### src/rtl/obstacle_spawner.sv
// Scrolling obstacle field: fixed slot pool shifted on scroll ticks, LFSR-driven respawn
// with difficulty-scaled gap, and a registered per-pixel hit/type lookup for the renderer.
module obstacle_spawner #(
    parameter int          N_SLOTS = 5,
    parameter int          X_W     = 11,
    parameter int          STEP    = 5,
    parameter int          OBJ_W   = 32,
    parameter int          SPAWN_X = 750,
    parameter int          TYPE_W  = 1,
    parameter logic [15:0] SEED    = 16'hACE1
) (
    input  logic                               clk_rand,
    input  logic                               reset,
    input  logic                               shift_tick,
    input  logic                               start,
    input  logic                               freeze,
    input  logic [15:0]                        score,
    input  logic [9:0]                         px,
    output logic                               obj_hit,
    output logic [TYPE_W-1:0]                  obj_type,
    output logic [$clog2(N_SLOTS+1)-1:0]       active_cnt,
    output logic                               spawn_pulse,
    output logic                               frozen
);

    localparam int              CNT_W     = $clog2(N_SLOTS + 1);
    localparam logic [15:0]     SEED_EFF  = (SEED == 16'h0000) ? 16'hACE1 : SEED;
    localparam logic [X_W-1:0]  STEP_X    = X_W'(STEP);
    localparam logic [X_W-1:0]  SPAWN_X_X = X_W'(SPAWN_X);
    localparam logic [X_W:0]    OBJW_X    = (X_W + 1)'(OBJ_W);

    typedef enum logic [1:0] {S_IDLE, S_RUN, S_FROZEN} state_t;

    state_t              r_state;
    state_t              w_state_nxt;
    logic                w_tick;

    logic [X_W-1:0]      r_x    [N_SLOTS];
    logic [TYPE_W-1:0]   r_type [N_SLOTS];
    logic [N_SLOTS-1:0]  r_act;
    logic [X_W-1:0]      r_furthest;
    logic [7:0]          r_range_cur;
    logic [15:0]         r_lfsr;
    logic                r_spawn_pulse;
    logic                r_hit;
    logic [TYPE_W-1:0]   r_obj_type;

    logic [X_W-1:0]      w_x_sh [N_SLOTS];
    logic [N_SLOTS-1:0]  w_act_sh;
    logic [N_SLOTS-1:0]  w_free_oh;
    logic                w_free_found;
    logic [X_W-1:0]      w_furthest_sh;
    logic [15:0]         w_gap_min;
    logic [15:0]         w_thresh;
    logic                w_spawn;
    logic [15:0]         w_prod;
    logic [X_W-1:0]      w_spawn_x;
    logic [15:0]         w_lfsr_nxt;
    logic [X_W:0]        w_px_ext;
    logic [X_W:0]        w_lo;
    logic [X_W:0]        w_hi;
    logic                w_hit;
    logic [TYPE_W-1:0]   w_hit_type;
    logic [CNT_W-1:0]    w_cnt;

    always_ff @(posedge clk_rand) begin
        if (reset) r_state <= S_IDLE;
        else       r_state <= w_state_nxt;
    end

    // Freeze outranks the scroll tick, so a simultaneous tick is dropped.
    always_comb begin
        w_state_nxt = r_state;
        w_tick      = 1'b0;
        case (r_state)
            S_IDLE:  if (start) w_state_nxt = S_RUN;
            S_RUN: begin
                if (freeze) w_state_nxt = S_FROZEN;
                else        w_tick      = shift_tick;
            end
            default: w_state_nxt = S_FROZEN;
        endcase
    end

    always_comb begin
        for (int unsigned i = 0; i < N_SLOTS; i++) begin
            if (r_x[i] >= STEP_X) begin
                w_x_sh[i]   = r_x[i] - STEP_X;
                w_act_sh[i] = r_act[i];
            end else begin
                w_x_sh[i]   = r_x[i];
                w_act_sh[i] = 1'b0;
            end
        end
    end

    // Free slot is judged after the shift, so a slot expiring this tick can be reused.
    always_comb begin
        w_free_found = 1'b0;
        w_free_oh    = '0;
        for (int unsigned i = 0; i < N_SLOTS; i++) begin
            if (!w_act_sh[i] && !w_free_found) begin
                w_free_oh[i] = 1'b1;
                w_free_found = 1'b1;
            end
        end
    end

    always_comb begin
        w_furthest_sh = (r_furthest >= STEP_X) ? (r_furthest - STEP_X) : '0;
        w_gap_min     = (score < 16'd280) ? (16'd400 - score) : 16'd120;
        w_thresh      = 16'd640 - w_gap_min;
        w_spawn       = w_tick && w_free_found && (16'(w_furthest_sh) <= w_thresh);
        w_prod        = r_lfsr[7:0] * r_range_cur;
        w_spawn_x     = X_W'(16'd640 + {8'd0, w_prod[15:8]});
        w_lfsr_nxt    = r_lfsr[0] ? ((r_lfsr >> 1) ^ 16'hB400) : (r_lfsr >> 1);
    end

    always_ff @(posedge clk_rand) begin
        if (reset) begin
            for (int unsigned i = 0; i < N_SLOTS; i++) begin
                r_x[i]    <= (i == 0) ? SPAWN_X_X : '0;
                r_type[i] <= '0;
            end
            r_act         <= N_SLOTS'(1);
            r_furthest    <= SPAWN_X_X;
            r_range_cur   <= 8'd150;
            r_lfsr        <= SEED_EFF;
            r_spawn_pulse <= 1'b0;
        end else begin
            r_lfsr        <= w_lfsr_nxt;
            r_spawn_pulse <= w_spawn;
            if (w_tick) begin
                for (int unsigned i = 0; i < N_SLOTS; i++) begin
                    if (w_spawn && w_free_oh[i]) begin
                        r_x[i]    <= w_spawn_x;
                        r_act[i]  <= 1'b1;
                        r_type[i] <= r_lfsr[8 +: TYPE_W];
                    end else begin
                        r_x[i]   <= w_x_sh[i];
                        r_act[i] <= w_act_sh[i];
                    end
                end
                r_furthest <= w_spawn ? w_spawn_x : w_furthest_sh;
                if (w_spawn && (r_range_cur > 8'd30)) r_range_cur <= r_range_cur - 8'd1;
            end
        end
    end

    always_comb begin
        w_px_ext   = (X_W + 1)'(px);
        w_lo       = '0;
        w_hi       = '0;
        w_hit      = 1'b0;
        w_hit_type = '0;
        for (int unsigned i = 0; i < N_SLOTS; i++) begin
            w_lo = {1'b0, r_x[i]};
            w_hi = w_lo + OBJW_X;
            if (r_act[i] && !w_hit && (w_px_ext >= w_lo) && (w_px_ext < w_hi)) begin
                w_hit      = 1'b1;
                w_hit_type = r_type[i];
            end
        end
    end

    always_ff @(posedge clk_rand) begin
        if (reset) begin
            r_hit      <= 1'b0;
            r_obj_type <= '0;
        end else begin
            r_hit      <= w_hit;
            r_obj_type <= w_hit_type;
        end
    end

    always_comb begin
        w_cnt = '0;
        for (int unsigned i = 0; i < N_SLOTS; i++) w_cnt = w_cnt + CNT_W'(r_act[i]);
    end

    assign obj_hit     = r_hit;
    assign obj_type    = r_obj_type;
    assign active_cnt  = w_cnt;
    assign spawn_pulse = r_spawn_pulse;
    assign frozen      = (r_state == S_FROZEN);

endmodule
### config.mk
export PLATFORM = ihp-sg13g2
export DESIGN_NAME = obstacle_spawner
export DESIGN_NICKNAME = d
export VERILOG_FILES = /design/src/rtl/obstacle_spawner.sv
export SDC_FILE = /design/constraint.sdc
export NUM_CORES = 1
export LEC_CHECK = 0
export ABC_AREA = 0
export BUFFER_PORTS_ARGS = -buffer_cell sg13g2_buf_2
export CAP_MARGIN = 15
export CORE_ASPECT_RATIO = 1.25
export CORE_MARGIN = 22
export CORE_UTILIZATION = 50
export DETAILED_ROUTE_END_ITERATION = 16
export GPL_TIMING_DRIVEN = 0
export MAX_ROUTING_LAYER = Metal4
export PLACE_DENSITY = 0.67
export REMOVE_ABC_BUFFERS = 1
export SLEW_MARGIN = 25
export SYNTH_ARGS = -nofsm -noshare
export SYNTH_HDL_FRONTEND = slang
export SYNTH_SLANG_ARGS = --single-unit
export TNS_END_PERCENT = 50
### constraint.sdc
create_clock -name clk_rand -period 3.7 [get_ports clk_rand]
set_input_delay 0.74 -clock clk_rand [delete_from_list [all_inputs] [get_ports clk_rand]]
set_output_delay 0.74 -clock clk_rand [all_outputs]
set_load 0.05 [all_outputs]
==> results of run 1 <==
[cells by family after synthesis]
group,after synthesis
AOI/OAI and AO/OA,429
xor gates and xnor gates,107
buffers and inverters,216
DFF,105
muxes,15
other,1
and+or+nand+nor,653
[synthesized netlist by cell type (all sizes together)]
library cell | count | area [um^2]
nand3 | 46 | 417.3
xor2 | 30 | 435.5
or3 | 13 | 165.1
nand2 | 184 | 1354
nor4 | 17 | 196.0
nor3 | 44 | 420.9
buf | 136 | 1234
dfrbpq | 105 | 5144
o21ai | 204 | 1851
a22oi | 44 | 477.3
and2 | 33 | 299.4
a221oi | 35 | 508.0
nand2b | 39 | 353.8
a21oi | 110 | 1009
tiehi | 1 | 7.258
xnor2 | 77 | 1118
nand3b | 7 | 88.91
nor2b | 35 | 317.5
or4 | 9 | 130.6
nor2 | 144 | 1045
inv | 80 | 435.5
and3 | 7 | 88.91
and4 | 8 | 116.1
a21o | 36 | 459.0
or2 | 40 | 362.9
nand4 | 27 | 293.9
mux2 | 15 | 272.2
[through the flow]
stage / std cells / instance area [um^2] / total power [mW]
6_report: 1671 / 20140 / 3.131
4_1_cts: 1663 / 20030 / 3.129
2_1_floorplan: 1494 / 18120 / 1.904
3_5_place_dp: 1639 / 19240 / 2.111
3_3_place_gp: 1531 / 18460 / 2.087
5_1_grt: 1671 / 20140 / 3.253
[final timing paths]
check	start	endpoint	slack [ns]	depth (start not counted)
max	r_range_cur[4]	r_x[0][3]	0.30	18
min	r_lfsr[15]	r_lfsr[14]	0.26	1
max reg2reg	r_range_cur[4]	r_x[0][3]	0.30	18
min reg2reg	r_lfsr[15]	r_lfsr[14]	0.26	1
[flip-flops by register name, indices dropped and copies added, names as in the netlist]
name / flops
obj_hit: 1
obj_type: 1
r_x: 55
r_range_cur: 8
r_type: 5
spawn_pulse: 1
r_furthest: 11
r_act: 5
r_lfsr: 16
r_state: 2
[power groups by stage]
stage / Sequential [mW] / Combinational, mW / Clock [mW]
6_report: 1.53 / 0.581 / 1.02
5_1_grt: 1.53 / 0.642 / 1.08
4_1_cts: 1.53 / 0.564 / 1.03
3_5_place_dp: 1.55 / 0.563 / 0
3_3_place_gp: 1.56 / 0.529 / 0
2_1_floorplan: 1.55 / 0.351 / 0
[final cells by class]
cell class,count,area (um^2),area share (%)
multi-input combinational,1204,11780,58.50
sequential,105,5144,25.54
timing repair buffer,153,1230,6.108
tie,105,762.0,3.784
clock buffer,17,749.3,3.721
inverter,80,435.5,2.162
clock inverter,7,38.10,0.1892
[worst reg2reg max path, stage delays in order (launching register included)]
cell,delay [ns]
sg13g2_dfrbpq_1,0.19
sg13g2_buf_1,0.18
sg13g2_buf_1,0.20
sg13g2_buf_2,0.17
sg13g2_nand2_1,0.07
sg13g2_xor2_1,0.14
sg13g2_xor2_1,0.24
sg13g2_nor3_2,0.09
sg13g2_o21ai_1,0.18
sg13g2_nand3_1,0.22
sg13g2_and3_2,0.16
sg13g2_a221oi_1,0.19
sg13g2_a221oi_1,0.08
sg13g2_a21o_2,0.20
sg13g2_a22oi_1,0.12
sg13g2_xor2_1,0.48
sg13g2_o21ai_1,0.16
sg13g2_o21ai_1,0.12
sg13g2_a21oi_1,0.09
[repair_timing]
| action | 4_1_cts | 5_1_grt |
|---|---|---|
| resized for setup | 0 | 3 |
| endpoints found under the hold margin | 0 | 0 |
| setup endpoints to repair | 0 | 31 |
| setup buffers | 0 | 8 |
[metal layers]
metal	vias up	GRT usage, %	wire [um]
Metal3	443	14.28	17180
Metal1	5496	-	-
Metal2	4874	25.91	21890
Metal4	0	0.5384	2890
Metal5	-	-	0
==> results.md, run 1 <==
Outcome:
- The run finished, with violations left.
- The checks that failed: fanout limit.

Yosys:
- The post-synth design cell area is between 15000 and 20000 um^2.
- The register bit count reported by yosys is 105.
- Counting every instance in the synthesized netlist gives 1526.
- The number of warnings printed during yosys synthesis is 1.
- The xor/xnor share of the synthesized area is between 8 and 9%.
- Multiplexer cells account for 1.463% of the synthesized area.
- After synthesis, the largest family of logic cells by area is simple AND/OR/NAND/NOR gates.
- The distinct cell type count of the synthesized netlist is 37.
- Sequential cells were found to cover between 20% and 30% of the synthesized design area.
- The mean instance size in the synthesized netlist is about 12 um^2.
- Summing the areas of all and, or, nand and nor instances in the mapped netlist gives a little under a third of the synthesized area.
- The synthesized netlist devotes a little under a quarter of its cell area to compound gates.

Placement:
- Routability-driven placement finished with a final weighted congestion of around 0.60.
- The HPWL after detailed placement is between 30 and 40 mm.
- The number of buffers inserted by port buffering is 37.
- The setup slack at placement is -0.1545 ns.

Cells and area:
- The library cell used most frequently in the layout, excluding fill and tap cells, is sg13g2_o21ai_1.
- In the layout the commonest cells are sg13g2_o21ai_1 (204), sg13g2_nand2_1 (179), sg13g2_nor2_1 (144), sg13g2_buf_1 (109), sg13g2_a21oi_1 (108).
- At the end of the flow the core is filled with cells to 55.21%.
- The repair_antennas step left the layout with diodes totalling 0.
- After filler insertion, the fill cell instance count of the layout stands at 2200.
- For this run, the post-layout net count is between 1500 and 2000.
- The fraction of layout cells with a size suffix above 1 is between 4 and 5%.
- The area overhead of the layout relative to synthesis is 8.271%.

Power:
- The leakage power total is 1087 nW.
- Summed over all nets, the switching power comes to 0.7540 mW.
- In this run switching power makes up 24.08% of total power.
- Sequential cells burn between 40% and 50% of the power.
- The ratio of total power to cell area is 155.5 nW/um^2.
- The maximum vdd drop is roughly 2 mV.
- In this run, the combinational gates consume between 10% and 20% of the power.
- The portion of total power attributed to the clock network is between 30 and 40%.
- Internal power comes to between 2 and 2.5 mW.

CTS:
- The number of buffers inserted for hold repair after clock tree synthesis is 0.
- The TritonCTS clock tree is built.
- The TritonCTS buffer count is 17.
- For this design, the sink count on the clock tree is ~110.
- The longest clock path from root to sink contains 2 buffers.
- At the later pin of the worst-skew pair, clock insertion delay measures just over 0.3 ns.
- The root buffer cell chosen for the clock tree is sg13g2_buf_8.
- The H-tree was split into 4 levels.
- After clock tree synthesis, the clock-pin slew on the worst setup and hold paths is 0.03 ns.

Floorplan:
- Once the floorplan was initialized, standard cells occupied ~50% of the core.
- The I/O pin total is 38.
- The die covers about 56000 um^2.
- Row generation in the floorplan step produced 56 rows.
- The die is 216.5 um wide.
- The region available for standard cell placement spans approximately 36000 um^2.
- From bottom edge to top edge, the die measures ~260 um.
- The number of tapcells is 0.

Worst setup path:
- Data arrives at the worst endpoint at 3.58 ns.
- Together, buffers and inverters on the worst path number 3.
- The critical path class is flop to flop.
- The largest fanout on the critical path is 8.
- The critical-path cell with the highest stage delay is sg13g2_xor2_1.
- The kind of cell adding the most delay to the critical path is compound AO/OA/AOI/OAI gates.
- STA classifies the critical path startpoint as a flop.
- The critical path capture point type is a flop.
- Data on the critical path is required at its endpoint by slightly below 4 ns.
- The highest cell delay on the worst timing path is about 0.48 ns.
- Walking the worst path, the cells encountered are buf_1 -> buf_1 -> buf_2 -> nand2_1 -> xor2_1 -> xor2_1 -> nor3_2 -> o21ai_1 -> nand3_1 -> and3_2 -> a221oi_1 -> a221oi_1 -> a21o_2 -> a22oi_1 -> xor2_1 -> o21ai_1 -> o21ai_1 -> a21oi_1.

Global route:
- The total global routing track utilization is 13.64%.
- The via count of the first global-routing pass is approximately 10000.
- Entering global routing, the biggest net connects 17 pins.
- The residual overflow from global routing is 0.
- The first global-routing pass estimated roughly 65 mm of wire.
- The initial antenna violation count is 0.

Detailed routing:
- The post-detailed-route DRC marker count is 0.
- The via count of the routed design is around 11000.
- The vias per cell is roughly 6.5.
- The first-pass iteration count of the detailed router is 5.
- Dividing the detail-routed wire length by the instance count gives between 20 and 30 um.
- The first routing iteration left 850 violations.
- The number of nets still failing antenna checks after routing is 0.
- The detailed-route wire length is between 40 and 50 mm.

Flow run:
- Max-cap violations in this run came to 0.

STA:
- The number of hold-slack violations in the final timing report is 0.
- The final worst clock skew is between 0.008 and 0.009 ns.
- The total negative slack for setup checks is 0 ns.
- Based on the critical path, the design can be clocked at up to around 0.29 GHz.
- The post-layout worst setup margin is a little over 0.3 ns.
- Setup repair after global routing could not meet its margin everywhere.
- Of the available clock period, the critical path in the final layout requires around 92%.
- The worst slew margin relative to its limit is between 70% and 80%.
- At the pin with the least slew margin, the transition time is between 0.5 and 0.6 ns.
- Setup violations remaining at the end of the flow were counted as 0.
- Final hold analysis gives a worst-case slack of about 0.26 ns.
- The number of max-fanout violations in the final report came to 1.
- The count of pins over their slew limit came to 0.
- The final critical path time including I/O delays and setup is 3.398 ns.

Worst hold path:
- The classification of the worst-slack hold path is flop to flop.
(Power assumes the default switching activity.)
==> run 2, diff against run 1 <==
--- a/config.mk
+++ b/config.mk
@@ -7,5 +7,4 @@
 export LEC_CHECK = 0
 export ABC_AREA = 0
-export BUFFER_PORTS_ARGS = -buffer_cell sg13g2_buf_2
 export CAP_MARGIN = 15
 export CORE_ASPECT_RATIO = 1.25
@@ -13,7 +12,8 @@
 export CORE_UTILIZATION = 50
 export DETAILED_ROUTE_END_ITERATION = 16
+export DONT_BUFFER_PORTS = 1
 export GPL_TIMING_DRIVEN = 0
 export MAX_ROUTING_LAYER = Metal4
-export PLACE_DENSITY = 0.67
+export PLACE_DENSITY = 0.66
 export REMOVE_ABC_BUFFERS = 1
 export SLEW_MARGIN = 25
==> constraint.sdc (replaced) <==
create_clock -name clk_rand -period 3.65 [get_ports clk_rand]
set_input_delay 0.73 -clock clk_rand [delete_from_list [all_inputs] [get_ports clk_rand]]
set_output_delay 0.73 -clock clk_rand [all_outputs]
set_load 0.02 [all_outputs]
==> results.md, run 2 (same netlist as run 1, synthesis figures left out) <==
Power:
- The maximum vdd drop is 5.158 mV (was 1.990 mV).
- The ratio of total power to cell area was 160.0 nW/um^2 (was 155.5 nW/um^2).
- The leakage power total came to 1116 nW (was 1087 nW).
- The overall power after layout is 3.150 mW (was 3.131 mW).

Cells and area:
- The most common library cell in the layout ignoring fill and taps is sg13g2_o21ai_1 (unchanged).
- The number of antenna repair diodes is 0 (unchanged).
- The area overhead of the layout relative to synthesis came to 5.853% (was 8.271%).
- Top library cells by usage in the layout, fill and taps aside: sg13g2_o21ai_1 (204), sg13g2_nand2_1 (179), sg13g2_nor2_1 (144), sg13g2_a21oi_1 (108) (was sg13g2_o21ai_1 (204), sg13g2_nand2_1 (179), sg13g2_nor2_1 (144), sg13g2_buf_1 (109), sg13g2_a21oi_1 (108)).
- The multi-input gate area in the final layout is 11780 um^2 (unchanged).
- The footprint of the flip-flops and latches is 5144 um^2 (unchanged).
- The number of flip-flops in the largest register came to 55 (unchanged).
- The final instance area is 19690 um^2 (was 20140 um^2).
- Regs by FF count: r_x (55), r_lfsr (16), r_furthest (11) (unchanged).
- The number of fill cells was 2190 (was 2200).
- The register with the most flip-flops is r_x (unchanged).
- The fraction of layout cells with a size suffix above 1 is 2.291% (was 4.428%).
- The total number of nets in the final design is 1641 (was 1697).

STA:
- RSZ-0062 raised after global routing: no (was yes).
- The worst slew margin relative to its limit is 73.48% (was 78.15%).
- The post-layout worst setup margin is 0.2857 ns (was 0.3016 ns).
- The count of pins over their slew limit is 0 (unchanged).
- The highest achievable clock rate is 0.2972 GHz (was 0.2943 GHz).
- The final critical path time including I/O delays and setup was 3.364 ns (was 3.398 ns).
- The post-route worst hold slack is 0.2578 ns (was 0.2591 ns).
- The final worst clock skew is 0.005892 ns (was 0.008088 ns).
- The final clock period utilization by the worst path came to 92.17% (was 91.85%).
- The number of max-fanout violations in the final report is 1 (unchanged).
- The slew of the pin with the lowest slew margin was 0.6649 ns (was 0.5478 ns).
- The final count of negative-setup-slack endpoints came to 0 (unchanged).
- The total negative slack for setup checks was 0 ns (unchanged).
- The number of hold-slack violations in the final timing report was 0 (unchanged).

Worst setup path:
- The endpoint required time on the critical path came to 3.82 ns (was 3.88 ns).
- The critical path capture point type is a flop (unchanged).
- The critical path class is flop to flop (unchanged).
- The startpoint type of the worst setup path is a flop (unchanged).
- The arrival time of data at the critical path endpoint is 3.54 ns (was 3.58 ns).
- The largest fanout on the critical path came to 8 (unchanged).

Placement:
- The placed wire-length estimate was 31.00 mm (was 33.13 mm).
- The last weighted congestion value of the routability-driven placer is 0.6062 (was 0.5963).
- The setup slack at placement came to -0.1907 ns (was -0.1545 ns).
- The number of buffers inserted by port buffering came to 0 (was 37).
- The cell area after placement is 18760 um^2 (was 19240 um^2).

CTS:
- The clock root buffer is sg13g2_buf_8 (unchanged).
- The H-tree depth is 4 (unchanged).
- The register clock-pin slew on the reported worst setup and hold paths came to 0.03 ns (about the same).
- The total number of clock tree sinks was 105 (unchanged).
- The TritonCTS clock tree is built (unchanged).
- The insertion delay of the later-clocked pin in the worst-skew pair came to 0.30 ns (was 0.31 ns).
- The TritonCTS buffer count was 17 (unchanged).
- The deepest clock path buffer count is 2 (unchanged).

Global route:
- The fraction of Metal2 tracks used by global routing is 25.49% (was 25.91%).
- The global routing usage on Metal4 is 0.4994% (was 0.5384%).
- The total global routing track utilization came to 13.29% (was 13.64%).
- The residual overflow from global routing is 0 (unchanged).
- The largest net degree at the start of global routing is 62 (was 17).
- The global-route layer with the greatest usage was Metal2 (unchanged).
- The Metal3 track utilization from global routing is 13.74% (was 14.28%).
- The initial antenna violation count is 0 (unchanged).
- The first-pass GRT wire length is 63.84 mm (was 65.46 mm).
- The via count of the first global-routing pass was 9924 (was 10027).

Outcome:
- Violations in the final reports: fanout limit (unchanged).
- Run status: finished, violations left (unchanged).

Floorplan:
- The y dimension of the die is 259.6 um (unchanged).
- The core area is 36480 um^2 (unchanged).
- The number of tapcells is 0 (unchanged).
- The number of rows in the core area is 56 (unchanged).
- The width of the die was 216.5 um (unchanged).
- The starting density of the core is 50.99% (unchanged).
- The I/O pin total is 38 (unchanged).
- The die area was 56220 um^2 (unchanged).

Detailed routing:
- The number of violations reported at the end of detailed-routing iteration 0 was 721 (was 850).
- The via count of the routed design was 10432 (was 10813).
- The detailed-route wire length is 40.72 mm (was 41.96 mm).
- The average wire per cell in the routed design is 25.22 um (was 25.11 um).
- The post-detailed-route DRC marker count is 0 (unchanged).
- The number of nets still failing antenna checks after routing came to 0 (unchanged).
- The vias per cell is 6.459 (was 6.471).
- The first-pass iteration count of the detailed router was 7 (was 5).

Worst hold path:
- The classification of the worst-slack hold path is flop to flop (unchanged).

Flow run:
- The count of maximum capacitance violations is 0 (unchanged).
==> run 2: cell count changes in the layout (fill, tap and decap cells not counted), sizes merged <==
cell and change:
buf -56
==> run 2: area by class of cell <==
| class | count | area share, % |
|---|---|---|
| sequential | 105 | 26.12 |
| multi-input combinational | 1204 | 59.83 |
| tie | 105 | 3.870 |
| timing repair buffer | 97 | 3.962 |
| clock buffer | 17 | 3.806 |
| clock inverter | 7 | 0.1935 |
| inverter | 80 | 2.212 |
==> run 2: timing repair <==
item / 4_1_cts / 5_1_grt
pin swaps: 0 / 2
setup endpoints to repair: 5 / 25
hold buffers: 0 / 0
cloned: 0 / 0
gates resized for setup: 0 / 2
setup buffers: 3 / 6
==> run 2: stage by stage <==
stage	cells	utilization, %
floorplan	1494	-
global placement	1494	49.68
detailed placement	1582	51.43
CTS	1609	53.67
global route	1615	53.98
finish	1615	53.98
==> run 2: worst paths after layout <==
path	from	to	slack [ns]	cells after the start
worst max-delay path	r_furthest[0]	r_x[1][3]	0.29	23
worst min-delay path	r_lfsr[10]	r_lfsr[9]	0.26	1
worst max register to register	r_furthest[0]	r_x[1][3]	0.29	23
worst min register to register	r_lfsr[10]	r_lfsr[9]	0.26	1
==> run 2: per-layer routing <==
layer	up-vias	wire [um]	share of wire, %
Metal5	-	0	0
Metal4	0	2947	7.2
Metal3	386	16570	41
Metal2	4681	21210	52
Metal1	5365	-	-
==> run 2: where the power goes <==
group,internal (mW),switching [mW]
Combinational,0.195,0.369
Sequential,1.55,0.0101
Clock,0.663,0.367
==> run 2: critical path, cell delays in order, from the launching register on <==
cell             delay (ns)
sg13g2_dfrbpq_1        0.23
sg13g2_o21ai_1         0.22
sg13g2_buf_1           0.20
sg13g2_nand4_1         0.13
sg13g2_buf_4           0.13
sg13g2_buf_1           0.08
sg13g2_a21oi_1         0.07
sg13g2_a21o_1          0.12
sg13g2_a22oi_1         0.07
sg13g2_a21o_1          0.14
sg13g2_a221oi_1        0.13
sg13g2_o21ai_1         0.12
sg13g2_buf_8           0.10
sg13g2_nor2b_1         0.06
sg13g2_buf_2           0.15
sg13g2_buf_1           0.21
sg13g2_buf_1           0.23
sg13g2_a21oi_1         0.13
sg13g2_nand2b_1        0.16
sg13g2_buf_1           0.20
sg13g2_or2_1           0.17
sg13g2_nor2_1          0.07
sg13g2_o21ai_1         0.07
sg13g2_o21ai_1         0.05
==> run 3, diff against run 2 <==
PLACE_DENSITY = 0.68   (was 0.66)
==> results.md, run 3 (same netlist as run 1, synthesis figures left out) <==
Worst hold path:
- The destination of the worst hold path is r_lfsr[9] (unchanged).
- The worst hold path depth was 1 (unchanged).
- The startpoint of the tightest hold check path is r_lfsr[10] (unchanged).
- The classification of the worst-slack hold path is flop to flop (unchanged).

Worst setup path:
- The launch instance of the worst register-to-register path was r_furthest[0] (unchanged).
- The timing startpoint of the critical path is r_furthest[0] (unchanged).
- The count of buffer and inverter cells on the critical path is 6 (was 8).
- The kind of cell adding the most delay to the critical path is buffers and inverters (unchanged).
- The critical path capture point type is a flop (unchanged).
- The critical path class is flop to flop (unchanged).
- The highest cell delay on the worst timing path is 0.24 ns (was 0.23 ns).
- The cell occurring most often along the worst timing path is sg13g2_buf_1 (unchanged).
- The largest fanout on the critical path is 8 (unchanged).
- Ordered list of cells on the worst path: o21ai_1 -> buf_1 -> nand4_1 -> buf_2 -> buf_1 -> o21ai_1 -> o21ai_1 -> or4_1 -> a21o_1 -> a221oi_1 -> o21ai_1 -> nor2b_1 -> buf_1 -> buf_1 -> and2_2 -> nand2b_1 -> buf_1 -> nor2_1 -> a21o_1 -> a22oi_1 (was o21ai_1 -> buf_1 -> nand4_1 -> buf_4 -> buf_1 -> a21oi_1 -> a21o_1 -> a22oi_1 -> a21o_1 -> a221oi_1 -> o21ai_1 -> buf_8 -> nor2b_1 -> buf_2 -> buf_1 -> buf_1 -> a21oi_1 -> nand2b_1 -> buf_1 -> or2_1 -> nor2_1 -> o21ai_1 -> o21ai_1).
- The number of cell instances on the worst register-to-register path was 20 (was 23).
- The endpoint required time on the critical path is 3.82 ns (about the same).
- The startpoint type of the worst setup path is a flop (unchanged).
- The reg-to-reg endpoint is r_x[0][7] (was r_x[1][3]).
- The reg-to-reg setup timing slack is 0.33 ns (was 0.29 ns).
- The critical-path cell with the highest stage delay was sg13g2_buf_1 (was sg13g2_dfrbpq_1).
- The arrival time of data at the critical path endpoint is 3.50 ns (was 3.54 ns).

Global route:
- The residual overflow from global routing is 0 (unchanged).
- The total global routing track utilization is 13.10% (was 13.29%).
- The largest net degree at the start of global routing came to 62 (unchanged).
- The initial antenna violation count is 0 (unchanged).
- The via count of the first global-routing pass is 9749 (was 9924).
- The first-pass GRT wire length was 62.99 mm (was 63.84 mm).

Detailed routing:
- The number of nets still failing antenna checks after routing came to 0 (unchanged).
- The vias per cell is 6.479 (was 6.459).
- The number of violations reported at the end of detailed-routing iteration 0 is 812 (was 721).
- The via count of the routed design is 10477 (was 10432).
- The detailed-route wire length came to 40.54 mm (was 40.72 mm).
- The average wire per cell in the routed design is 25.07 um (was 25.22 um).
- The post-detailed-route DRC marker count was 0 (unchanged).
- The first-pass iteration count of the detailed router is 5 (was 7).

CTS:
- The deepest clock path buffer count is 2 (unchanged).
- The clock root buffer is sg13g2_buf_8 (unchanged).
- The TritonCTS clock tree was built (unchanged).
- The register clock-pin slew on the reported worst setup and hold paths is 0.03 ns (about the same).
- The total number of clock tree sinks is 105 (unchanged).
- The TritonCTS buffer count is 17 (unchanged).
- The insertion delay of the later-clocked pin in the worst-skew pair is 0.32 ns (was 0.30 ns).
- The H-tree depth is 4 (unchanged).

STA:
- The number of max-fanout violations in the final report is 1 (unchanged).
- The count of pins over their slew limit is 0 (unchanged).
- The slew of the pin with the lowest slew margin was 0.6086 ns (was 0.6649 ns).
- The final worst clock skew is 0.02045 ns (was 0.005892 ns).
- The final critical path time including I/O delays and setup is 3.320 ns (was 3.364 ns).
- The post-route worst hold slack is 0.2564 ns (was 0.2578 ns).
- The number of hold-slack violations in the final timing report came to 0 (unchanged).
- RSZ-0062 raised after global routing: no (unchanged).
- The worst slew margin relative to its limit came to 75.73% (was 73.48%).
- The post-layout worst setup margin is 0.3296 ns (was 0.2857 ns).
- The final count of negative-setup-slack endpoints came to 0 (unchanged).
- The final clock period utilization by the worst path came to 90.97% (was 92.17%).
- The highest achievable clock rate is 0.3012 GHz (was 0.2972 GHz).

Cells and area:
- The number of flip-flops in the largest register is 55 (unchanged).
- The multi-input gate area in the final layout is 11780 um^2 (about the same).
- The number of fill cells is 2178 (was 2190).
- The total number of nets in the final design was 1643 (was 1641).
- The area overhead of the layout relative to synthesis was 5.931% (was 5.853%).
- The fraction of layout cells with a size suffix above 1 is 2.474% (was 2.291%).
- Top library cells by usage in the layout, fill and taps aside: sg13g2_o21ai_1 (204), sg13g2_nand2_1 (179), sg13g2_nor2_1 (144), sg13g2_a21oi_1 (108) (unchanged).
- The most common library cell in the layout ignoring fill and taps is sg13g2_o21ai_1 (unchanged).
- The footprint of the flip-flops and latches is 5144 um^2 (unchanged).
- The number of antenna repair diodes was 0 (unchanged).
- The register with the most flip-flops is r_x (unchanged).
- Regs by FF count: r_x (55), r_lfsr (16), r_furthest (11) (unchanged).

Floorplan:
- The I/O pin total is 38 (unchanged).
- The number of rows in the core area is 56 (unchanged).
- The core area came to 36480 um^2 (unchanged).
- The y dimension of the die is 259.6 um (unchanged).
- The die area is 56220 um^2 (unchanged).
- The starting density of the core came to 50.99% (unchanged).
- The width of the die came to 216.5 um (unchanged).
- The number of tapcells is 0 (unchanged).

Power:
- The leakage power total is 1119 nW (was 1116 nW).
- The maximum vdd drop is 9.070 mV (was 5.158 mV).
- The overall power after layout is 3.187 mW (was 3.150 mW).
- The internal power consumption is 2.440 mW (was 2.403 mW).
- The combinational share of power is 19.1% (was 17.9%).
- The sequential power share is 48.8% (was 49.4%).
- The net switching fraction of the power was 23.39% (was 23.70%).
- The ratio of total power to cell area is 161.7 nW/um^2 (was 160.0 nW/um^2).
- The portion of total power attributed to the clock network is 32.1% (was 32.7%).
- The net switching power is 0.7453 mW (was 0.7464 mW).

Outcome:
- Run status: finished, violations left (unchanged).
- Violations in the final reports: fanout limit (unchanged).

Placement:
- The number of buffers inserted by port buffering was 0 (unchanged).
- The last weighted congestion value of the routability-driven placer is 0.5979 (was 0.6062).
- The placed wire-length estimate is 31.10 mm (was 31.00 mm).
- The setup slack at placement is -0.006535 ns (was -0.1907 ns).

Flow run:
- The count of maximum capacitance violations came to 0 (unchanged).
[run 3: changes by cell type in the layout (fill, tap and decap cells not counted)]
cell / previous run / this run
sg13g2_and2_1: 33 / 32
sg13g2_and2_2: 0 / 1
sg13g2_buf_2: 2 / 5
sg13g2_buf_4: 1 / 0
[run 3: routing by layer]
metal,global-route usage [%],wire [um],up-vias
Metal5,-,0,-
Metal4,0.3433,2989,0
Metal3,13.41,16130,428
Metal2,25.44,21420,4672
Metal1,-,-,5377
[run 3: repair_timing]
action / CTS / global route
endpoints found under the hold margin: 0 / 0
cloned: 0 / 0
setup buffers: 2 / 10
gates resized for setup: 0 / 3
hold buffers: 0 / 0
pin swaps: 1 / 3
setup endpoints to repair: 1 / 28
[run 3: per-stage QoR]
stage / util, % / instances / setup TNS (ns) / cell area (um^2)
finish: 54.02 / 1617 / 0 / 19700
detailed placement: 51.41 / 1581 / -0.006535 / 18750
global placement: 49.68 / 1494 / -75.46 / 18120
CTS: 53.70 / 1607 / 0 / 19590
global route: 54.02 / 1617 / 0 / 19700
floorplan: - / 1494 / 0 / 18120
[run 3: how the worst max path moves through the flow]
stage	endpoint	slack, ns	cells past startpoint
global route	r_x[2][6]	0.02	19
global placement	r_furthest[1]	-1.47	12
detailed placement	r_x[0][8]	-0.007	17
floorplan	r_x[1][5]	0.23	13
finish	r_x[0][7]	0.33	20
CTS	r_x[0][7]	0.08	18
[run 3: area by class of cell]
cell class | count | area share, %
Sequential cell | 105 | 26.10
Tie cell | 105 | 3.867
Multi-Input combinational cell | 1204 | 59.80
Inverter | 80 | 2.210
Timing Repair Buffer | 99 | 4.024
Clock inverter | 7 | 0.1934
Clock buffer | 17 | 3.803
[run 3: power by group through the flow]
| stage | Combinational [mW] | Clock, mW | Sequential [mW] |
|---|---|---|---|
| 2_1_floorplan | 0.355 | 0 | 1.57 |
| 3_3_place_gp | 0.507 | 0 | 1.58 |
| 3_5_place_dp | 0.534 | 0 | 1.57 |
| 4_1_cts | 0.546 | 1.04 | 1.56 |
| 5_1_grt | 0.664 | 1.09 | 1.56 |
| 6_report | 0.608 | 1.02 | 1.56 |
